File: config.mk
export PLATFORM = ihp-sg13g2
export DESIGN_NAME = btn_rate_ctrl
export DESIGN_NICKNAME = d
export VERILOG_FILES = /design/src/rtl/btn_rate_ctrl.sv
export SDC_FILE = /design/constraint.sdc
export NUM_CORES = 1
export LEC_CHECK = 0
export ABC_AREA = 0
export ABC_CLOCK_PERIOD_IN_PS = 1400
export BUFFER_PORTS_ARGS = -buffer_cell sg13g2_buf_2
export CORE_MARGIN = 22
export CORE_UTILIZATION = 30
export CTS_BUF_LIST = sg13g2_buf_8
export DETAILED_ROUTE_END_ITERATION = 6
export SKIP_CTS_REPAIR_TIMING = 1
export SYNTH_ARGS = -nofsm -noshare
export SYNTH_HDL_FRONTEND = slang
export SYNTH_SLANG_ARGS = --single-unit
File: constraint.sdc
create_clock -name clk -period 1.4 [get_ports clk]
set_clock_uncertainty 0.15 [all_clocks]
set_input_delay 0.21 -clock clk [delete_from_list [all_inputs] [get_ports clk]]
set_output_delay 0.21 -clock clk [all_outputs]
set_load 0.01 [all_outputs]
File: src/rtl/btn_rate_ctrl.sv
// Debounced push-button that steps a blink rate index on each accepted press
// and publishes the matching half-period to a downstream blinker.
module btn_rate_ctrl #(
   parameter int unsigned DEBOUNCE_CYCLES = 500000,
   parameter bit          BTN_ACTIVE_LOW  = 1'b1,
   parameter logic [31:0] RATE0           = 32'd10000000,
   parameter logic [31:0] RATE1           = 32'd5000000,
   parameter logic [31:0] RATE2           = 32'd2500000,
   parameter logic [31:0] RATE3           = 32'd1250000
) (
   input  logic        clk,
   input  logic        rst,
   input  logic        btn_in,
   output logic        btn_level,
   output logic        press,
   output logic [1:0]  rate_idx,
   output logic [31:0] half_period,
   output logic        period_valid
);

   typedef enum logic [1:0] {
      RELEASED,
      CONFIRM_PRESS,
      PRESSED,
      CONFIRM_RELEASE
   } state_t;

   localparam logic [23:0] CNT_LAST = 24'(DEBOUNCE_CYCLES - 1);
   localparam logic        IDLE_LVL = logic'(BTN_ACTIVE_LOW);

   state_t      state_q, state_d;
   logic [23:0] cnt_q, cnt_d;
   logic        sync1_q, sync2_q;
   logic        level_q, level_d;
   logic        press_q, press_d;
   logic [1:0]  idx_q, idx_d;
   logic [31:0] hp_q, hp_d;
   logic        pv_q, pv_d;
   logic        s_pressed;
   logic [1:0]  idx_inc;

   function automatic logic [31:0] rate_of(input logic [1:0] idx);
      logic [31:0] r;
      case (idx)
         2'd0:    r = RATE0;
         2'd1:    r = RATE1;
         2'd2:    r = RATE2;
         default: r = RATE3;
      endcase
      return r;
   endfunction

   assign s_pressed = sync2_q ^ logic'(BTN_ACTIVE_LOW);
   assign idx_inc   = idx_q + 2'd1;

   always_comb begin
      state_d = state_q;
      cnt_d   = cnt_q;
      level_d = level_q;
      press_d = 1'b0;
      idx_d   = idx_q;
      hp_d    = hp_q;
      pv_d    = 1'b0;
      case (state_q)
         RELEASED: begin
            if (s_pressed) begin
               state_d = CONFIRM_PRESS;
               cnt_d   = 24'd1;
            end
         end
         CONFIRM_PRESS: begin
            if (!s_pressed) begin
               state_d = RELEASED;
               cnt_d   = 24'd0;
            end else if (cnt_q == CNT_LAST) begin
               // Rate advance and its half-period are published together.
               state_d = PRESSED;
               cnt_d   = 24'd0;
               level_d = 1'b1;
               press_d = 1'b1;
               idx_d   = idx_inc;
               hp_d    = rate_of(idx_inc);
               pv_d    = 1'b1;
            end else begin
               cnt_d = cnt_q + 24'd1;
            end
         end
         PRESSED: begin
            if (!s_pressed) begin
               state_d = CONFIRM_RELEASE;
               cnt_d   = 24'd1;
            end
         end
         CONFIRM_RELEASE: begin
            if (s_pressed) begin
               state_d = PRESSED;
               cnt_d   = 24'd0;
            end else if (cnt_q == CNT_LAST) begin
               state_d = RELEASED;
               cnt_d   = 24'd0;
               level_d = 1'b0;
            end else begin
               cnt_d = cnt_q + 24'd1;
            end
         end
         default: begin
            state_d = RELEASED;
            cnt_d   = 24'd0;
         end
      endcase
   end

   always_ff @(posedge clk) begin
      if (rst) begin
         sync1_q <= IDLE_LVL;
         sync2_q <= IDLE_LVL;
         state_q <= RELEASED;
         cnt_q   <= 24'd0;
         level_q <= 1'b0;
         press_q <= 1'b0;
         idx_q   <= 2'd0;
         hp_q    <= RATE0;
         pv_q    <= 1'b0;
      end else begin
         sync1_q <= btn_in;
         sync2_q <= sync1_q;
         state_q <= state_d;
         cnt_q   <= cnt_d;
         level_q <= level_d;
         press_q <= press_d;
         idx_q   <= idx_d;
         hp_q    <= hp_d;
         pv_q    <= pv_d;
      end
   end

   assign btn_level    = level_q;
   assign press        = press_q;
   assign rate_idx     = idx_q;
   assign half_period  = hp_q;
   assign period_valid = pv_q;

endmodule

==> results of run 1 <==
-- critical path: cells and delay by family (launching register included) --
family | cells | cell delay (ps)
buffers and inverters | 1 | 110
DFF | 1 | 220
muxes | 1 | 160
and+or+nand+nor | 4 | 590
-- final timing paths --
check,start,endpoint,slack (ps),cells past startpoint
max,cnt_q[6]$_SDFFE_PP0P_,cnt_q[19]$_SDFFE_PP0P_,50,6
min,btn_in,sync1_q$_SDFF_PP1_,50,2
max reg2reg,cnt_q[6]$_SDFFE_PP0P_,cnt_q[19]$_SDFFE_PP0P_,50,6
min reg2reg,sync1_q$_SDFF_PP1_,sync2_q$_SDFF_PP1_,140,1
-- cell families after synthesis --
| family | after synthesis |
|---|---|
| flip-flops | 42 |
| buffers and inverters | 34 |
| other | 2 |
| multiplexers | 1 |
| AND/OR/NAND/NOR | 129 |
| XOR/XNOR | 18 |
| AO/OA/AOI/OAI | 33 |
-- where the power goes --
group | internal, mW | total [mW] | switching [mW]
clock | 0.485 | 0.809 | 0.324
sequential | 1.60 | 1.61 | 0.00387
combinational | 0.0164 | 0.0667 | 0.0503
total | 2.11 | 2.48 | 0.378
-- cell type report --
class,count,area (um^2)
inverter,6,32.66
fill,847,7922
timing repair buffer,85,727.6
clock inverter,6,32.66
multi-input combinational,181,1833
sequential,42,2076
clock buffer,9,212.3
tie,54,391.9
-- layer usage --
layer	routed length, um	up-vias	part of all wire	GRT usage
Metal1	-	1107	-	-
Metal2	4573	902	0.57	0.1125
Metal3	3159	47	0.39	0.05825
Metal4	272	0	0.034	0
Metal5	0	-	0	0
-- Yosys cell counts (all sizes together) --
master	count
nand3b	3
nor2	33
mux2	1
and3	2
or2	5
and4	6
tiehi	1
xnor2	11
nor2b	2
or4	1
and2	8
or3	2
nand2	17
dfrbpq	42
xor2	7
nand2b	8
nor3	3
a21o	4
a21oi	13
tielo	1
nor4	9
nand3	16
buf	28
nand4	14
a22oi	5
o21ai	11
inv	6
-- through the flow --
step,std cells,setup TNS [ps],hold WS [ps],total power [mW]
5_1_grt,383,-194.1,44.36,2.568
6_report,383,0,53.61,2.484
4_1_cts,369,-226.8,44.80,2.503
3_5_place_dp,354,-103.0,121.2,1.682
3_3_place_gp,354,-49.94,119.0,1.681
2_1_floorplan,311,0,116.5,1.667
-- registers in the layout (all words and copies together) (netlist names) --
name,cells
btn_level,1
cnt_q,24
half_period,11
period_valid,1
rate_idx,1
state_q,2
sync1_q,1
sync2_q,1
==> impl_metrics.env, run 1 <==
export IMPL_synth_top_area_cell="dfrbpq_1"
export IMPL_taps=0
export IMPL_placementRows=30
export IMPL_synthMuxAreaShare=0.004415
export IMPL_p_leak_nw=514.7
export IMPL_crit_required_ps=1300
export IMPL_numClockSinks=42
export IMPL_ant_nets=0
export IMPL_path_clk_slew_ps=30
export IMPL_finalSetupViolations=0
export IMPL_max_cap_violations=0
export IMPL_die_h_um=161.0
export IMPL_relSlewSlack=0.9240
export IMPL_drv_slew=0
export IMPL_grt_pass1_wl_um=12100
export IMPL_fin_crit_sh=0.9634
export IMPL_synth_xor_area_frac=0.06358
export IMPL_drcViolationCount=0
export IMPL_synth_seq_area_share=0.5007
export IMPL_fin_ws_ps=51.23
export IMPL_mostFrequentLayoutCell="buf_1"
export IMPL_most_common_layout_cells="47 x buf_1, 42 x tiehi, 33 x nor2_1"
export IMPL_fmax_ghz=0.7414
export IMPL_netlist_instances=259
export IMPL_crit_path_end_kind="register"
export IMPL_num_vias=2056
export IMPL_cp_arrival_ps=1250
export IMPL_grt_usage=0.04103
export IMPL_area_growth_pct=29.10
export IMPL_fanout_violations=0
export IMPL_core_area_um2=13230
export IMPL_dieArea_um2=25930
export IMPL_routed_wl_um=8005
export IMPL_startpoint_type="register"
export IMPL_hold_path_class="primary input to register"
export IMPL_initialDrtViolationCount=107
export IMPL_synth_top_area_share=0.5007
export IMPL_grt_setup_unrepaired="true"
export IMPL_finalHoldViolations=0
export IMPL_finish_utilization=0.4011
export IMPL_cts_buffer_depth=2
export IMPL_outcome="complete, no violations"
export IMPL_avgRoutedWirePerCell_um=20.90
export IMPL_slowest_delay_ps=220
export IMPL_clock_latency_ps=170
export IMPL_dpl_worst_slack_ps=-31.24
export IMPL_cts_tree="done"
export IMPL_synth_comb_area_leader="simple AND/OR/NAND/NOR gates"
export IMPL_crit_chain="nand3_1 -> buf_4 -> nor4_2 -> and4_1 -> nand3_1 -> mux2_1"
export IMPL_stdcell_area_um2=5305
export IMPL_drive_gt1_frac=0.1697
export IMPL_via_per_inst=5.368
export IMPL_io_buffer_count=27
export IMPL_ys_seq_elements=42
export IMPL_grt_max_degree=9
export IMPL_dpl_hpwl_um=6240
export IMPL_cts_root_buf="buf_8"
export IMPL_antenna_cells=0
export IMPL_grt_pass1_vias=2004
export IMPL_powerDensity_nw_per_um2=468.3
export IMPL_dr_pass1_iters=4
export IMPL_synth_compound_area_frac=0.07854
export IMPL_htreeDepth=3
export IMPL_criticalPathCategory="register to register"
export IMPL_cts_buffers_inserted=9
export IMPL_synth_cell_type_count=29
export IMPL_num_io_pins=40
export IMPL_slowest_stage="dfrbpq_2"
export IMPL_fin_nets=382
export IMPL_cp_common_cell="nand3_1"
export IMPL_yosys_top_cells_area="dfrbpq_1 50%, nor2_1 5.8%, buf_1 4.8%, xnor2_1 3.9%, nand4_1 3.7%"
export IMPL_overflow=0
export IMPL_fp_dieW_um=161.0
export IMPL_start_util=0.3107
export IMPL_synth_area_per_cell_um2=15.87
export IMPL_tightest_slew_ps=190.6
export IMPL_ir_worst_vdd_mv=5.168
export IMPL_synth_simple_gate_area_frac=0.2914
export IMPL_synth_area_um2=4110
export IMPL_place_congestion=0.5028
export IMPL_post_dp_cell_area_um2=4872
export IMPL_grt_antenna_before_repair=0
export IMPL_period_minus_slack_ps=1349
export IMPL_path_max_fanout=5
export IMPL_yosysWarnings=1
Power figures use the tool's default switching activity.
==> inputs of run 2 (changes only) <==
- MAX_ROUTING_LAYER: not set -> Metal4
==> impl_metrics.env, run 2 (synthesis gave the netlist of run 1 again) <==
export IMPL_outcome="complete, no violations"
export IMPL_dr_pass1_iters=4
export IMPL_crit_required_ps=1310
export IMPL_r2r_end="half_period[7]$_SDFFE_PP1P_"
export IMPL_place_congestion=0.6206
export IMPL_cts_buffer_depth=2
export IMPL_regMostFlops="cnt_q"
export IMPL_share_comb_of_total_power=0.027
export IMPL_pwr_share_clk=0.328
export IMPL_r2r_cells=6
export IMPL_path_clk_slew_ps=30
export IMPL_io_buffer_count=27
export IMPL_power_switching_mw=0.3862
export IMPL_finalSetupViolations=0
export IMPL_taps=0
export IMPL_ir_worst_vdd_mv=5.269
export IMPL_clock_latency_ps=170
export IMPL_hold_path_class="primary input to register"
export IMPL_reg2reg_slack_ps=50
export IMPL_ant_nets=0
export IMPL_routed_wl_um=8057
export IMPL_cp_arrival_ps=1260
export IMPL_wl_metal2_um=4679
export IMPL_grt_usage=0.05693
export IMPL_htreeDepth=3
export IMPL_cts_tree="done"
export IMPL_p_leak_nw=514.7
export IMPL_grt_pass1_vias=2016
export IMPL_powerDensity_nw_per_um2=469.8
export IMPL_cts_buffers_inserted=9
export IMPL_finalHoldViolations=0
export IMPL_largest_reg_flops=24
export IMPL_criticalPathCategory="register to register"
export IMPL_avgRoutedWirePerCell_um=21.04
export IMPL_via_per_inst=5.418
export IMPL_core_area_um2=13230
export IMPL_drive_gt1_frac=0.1697
export IMPL_fp_dieW_um=161.0
export IMPL_grt_pass1_wl_um=12100
export IMPL_holdWs_ps=51.33
export IMPL_grt_setup_unrepaired="true"
export IMPL_fanout_violations=0
export IMPL_dieArea_um2=25930
export IMPL_numClockSinks=42
export IMPL_num_io_pins=40
export IMPL_tns_ps=0
export IMPL_swShare=0.1549
export IMPL_placementRows=30
export IMPL_seq_power_share=0.645
export IMPL_initialDrtViolationCount=112
export IMPL_hold_end="sync1_q$_SDFF_PP1_"
export IMPL_start_util=0.3107
export IMPL_drv_slew=0
export IMPL_antenna_cells=0
export IMPL_hold_depth=2
export IMPL_dr_wl_metal3_um=3221
export IMPL_most_common_layout_cells="47 x buf_1, 42 x tiehi, 33 x nor2_1"
export IMPL_dpl_hpwl_um=6240
export IMPL_crit_path_end_kind="register"
export IMPL_fin_nets=382
export IMPL_grt_antenna_before_repair=0
export IMPL_overflow=0
export IMPL_mostFrequentLayoutCell="buf_1"
export IMPL_place_inst=354
export IMPL_timing_rr_start="cnt_q[1]$_SDFFE_PP0P_"
export IMPL_wl_metal4_um=157
export IMPL_max_cap_violations=0
export IMPL_drcViolationCount=0
export IMPL_fin_crit_sh=0.9642
export IMPL_holdCritStartpoint="btn_in"
export IMPL_finish_utilization=0.4011
export IMPL_area_growth_pct=29.10
export IMPL_cts_root_buf="buf_8"
export IMPL_startpoint_type="register"
export IMPL_top_layer_used="Metal4"
export IMPL_power_mw=2.492
export IMPL_relSlewSlack=0.9237
export IMPL_num_vias=2075
export IMPL_tightest_slew_ps=191.2
export IMPL_path_max_fanout=6
export IMPL_final_instance_count_excl_fill=383
export IMPL_fmax_ghz=0.7408
export IMPL_period_minus_slack_ps=1350
export IMPL_grt_max_degree=9
export IMPL_die_h_um=161.0
export IMPL_internal_power_mw=2.106
## run 2: cell counts in the layout (fill, tap and decap cells not counted)
Identical to the previous run, type by type.
## run 2: routing by layer
layer	vias to the layer above	global-route usage
Metal1	1105	-
Metal2	926	0.1114
Metal3	44	0.05878
Metal4	0	0
Metal5	-	-
## run 2: final cells by class
type,count,area (um^2)
Clock inverter,6,32.66
Fill cell,847,7922
Multi-Input combinational cell,181,1833
Tie cell,54,391.9
Timing Repair Buffer,85,727.6
Sequential cell,42,2076
Inverter,6,32.66
Clock buffer,9,212.3
## run 2: worst max path at each step
stage / from / endpoint / slack (ps) / depth (start not counted)
after floorplan: cnt_q[0]$_SDFFE_PP0P_ / cnt_q[12]$_SDFFE_PP0P_ / 10 / 5
after global placement: cnt_q[8]$_SDFFE_PP0P_ / cnt_q[21]$_SDFFE_PP0P_ / -30 / 6
after detailed placement: cnt_q[6]$_SDFFE_PP0P_ / half_period[10]$_SDFFE_PP1P_ / -30 / 7
after CTS: cnt_q[6]$_SDFFE_PP0P_ / half_period[9]$_SDFFE_PP1P_ / -50 / 7
after global routing: cnt_q[18]$_SDFFE_PP0P_ / half_period[7]$_SDFFE_PP1P_ / -30 / 6
final: cnt_q[1]$_SDFFE_PP0P_ / half_period[7]$_SDFFE_PP1P_ / 50 / 6
## run 2: power by group through the flow
stage	Sequential, mW	Combinational, mW	Clock, mW
global placement	1.62	0.0605	0
global route	1.61	0.0769	0.883
floorplan	1.62	0.0463	0
CTS	1.61	0.0613	0.835
finish	1.61	0.0672	0.817
detailed placement	1.62	0.0610	0
## run 2: worst max-delay path, stage by stage, from the launching register on
cell	delay (ps)
dfrbpq_1	210
and4_2	220
and4_1	190
nand4_1	110
buf_4	120
or3_1	140
a21o_1	110
## run 2: per-stage QoR
step | setup slack, ps | instance area, um^2
floorplan | 14.89 | 4487
global placement | -33.01 | 4872
detailed placement | -31.24 | 4872
CTS | -47.16 | 5117
global route | -32.53 | 5305
finish | 50.19 | 5305
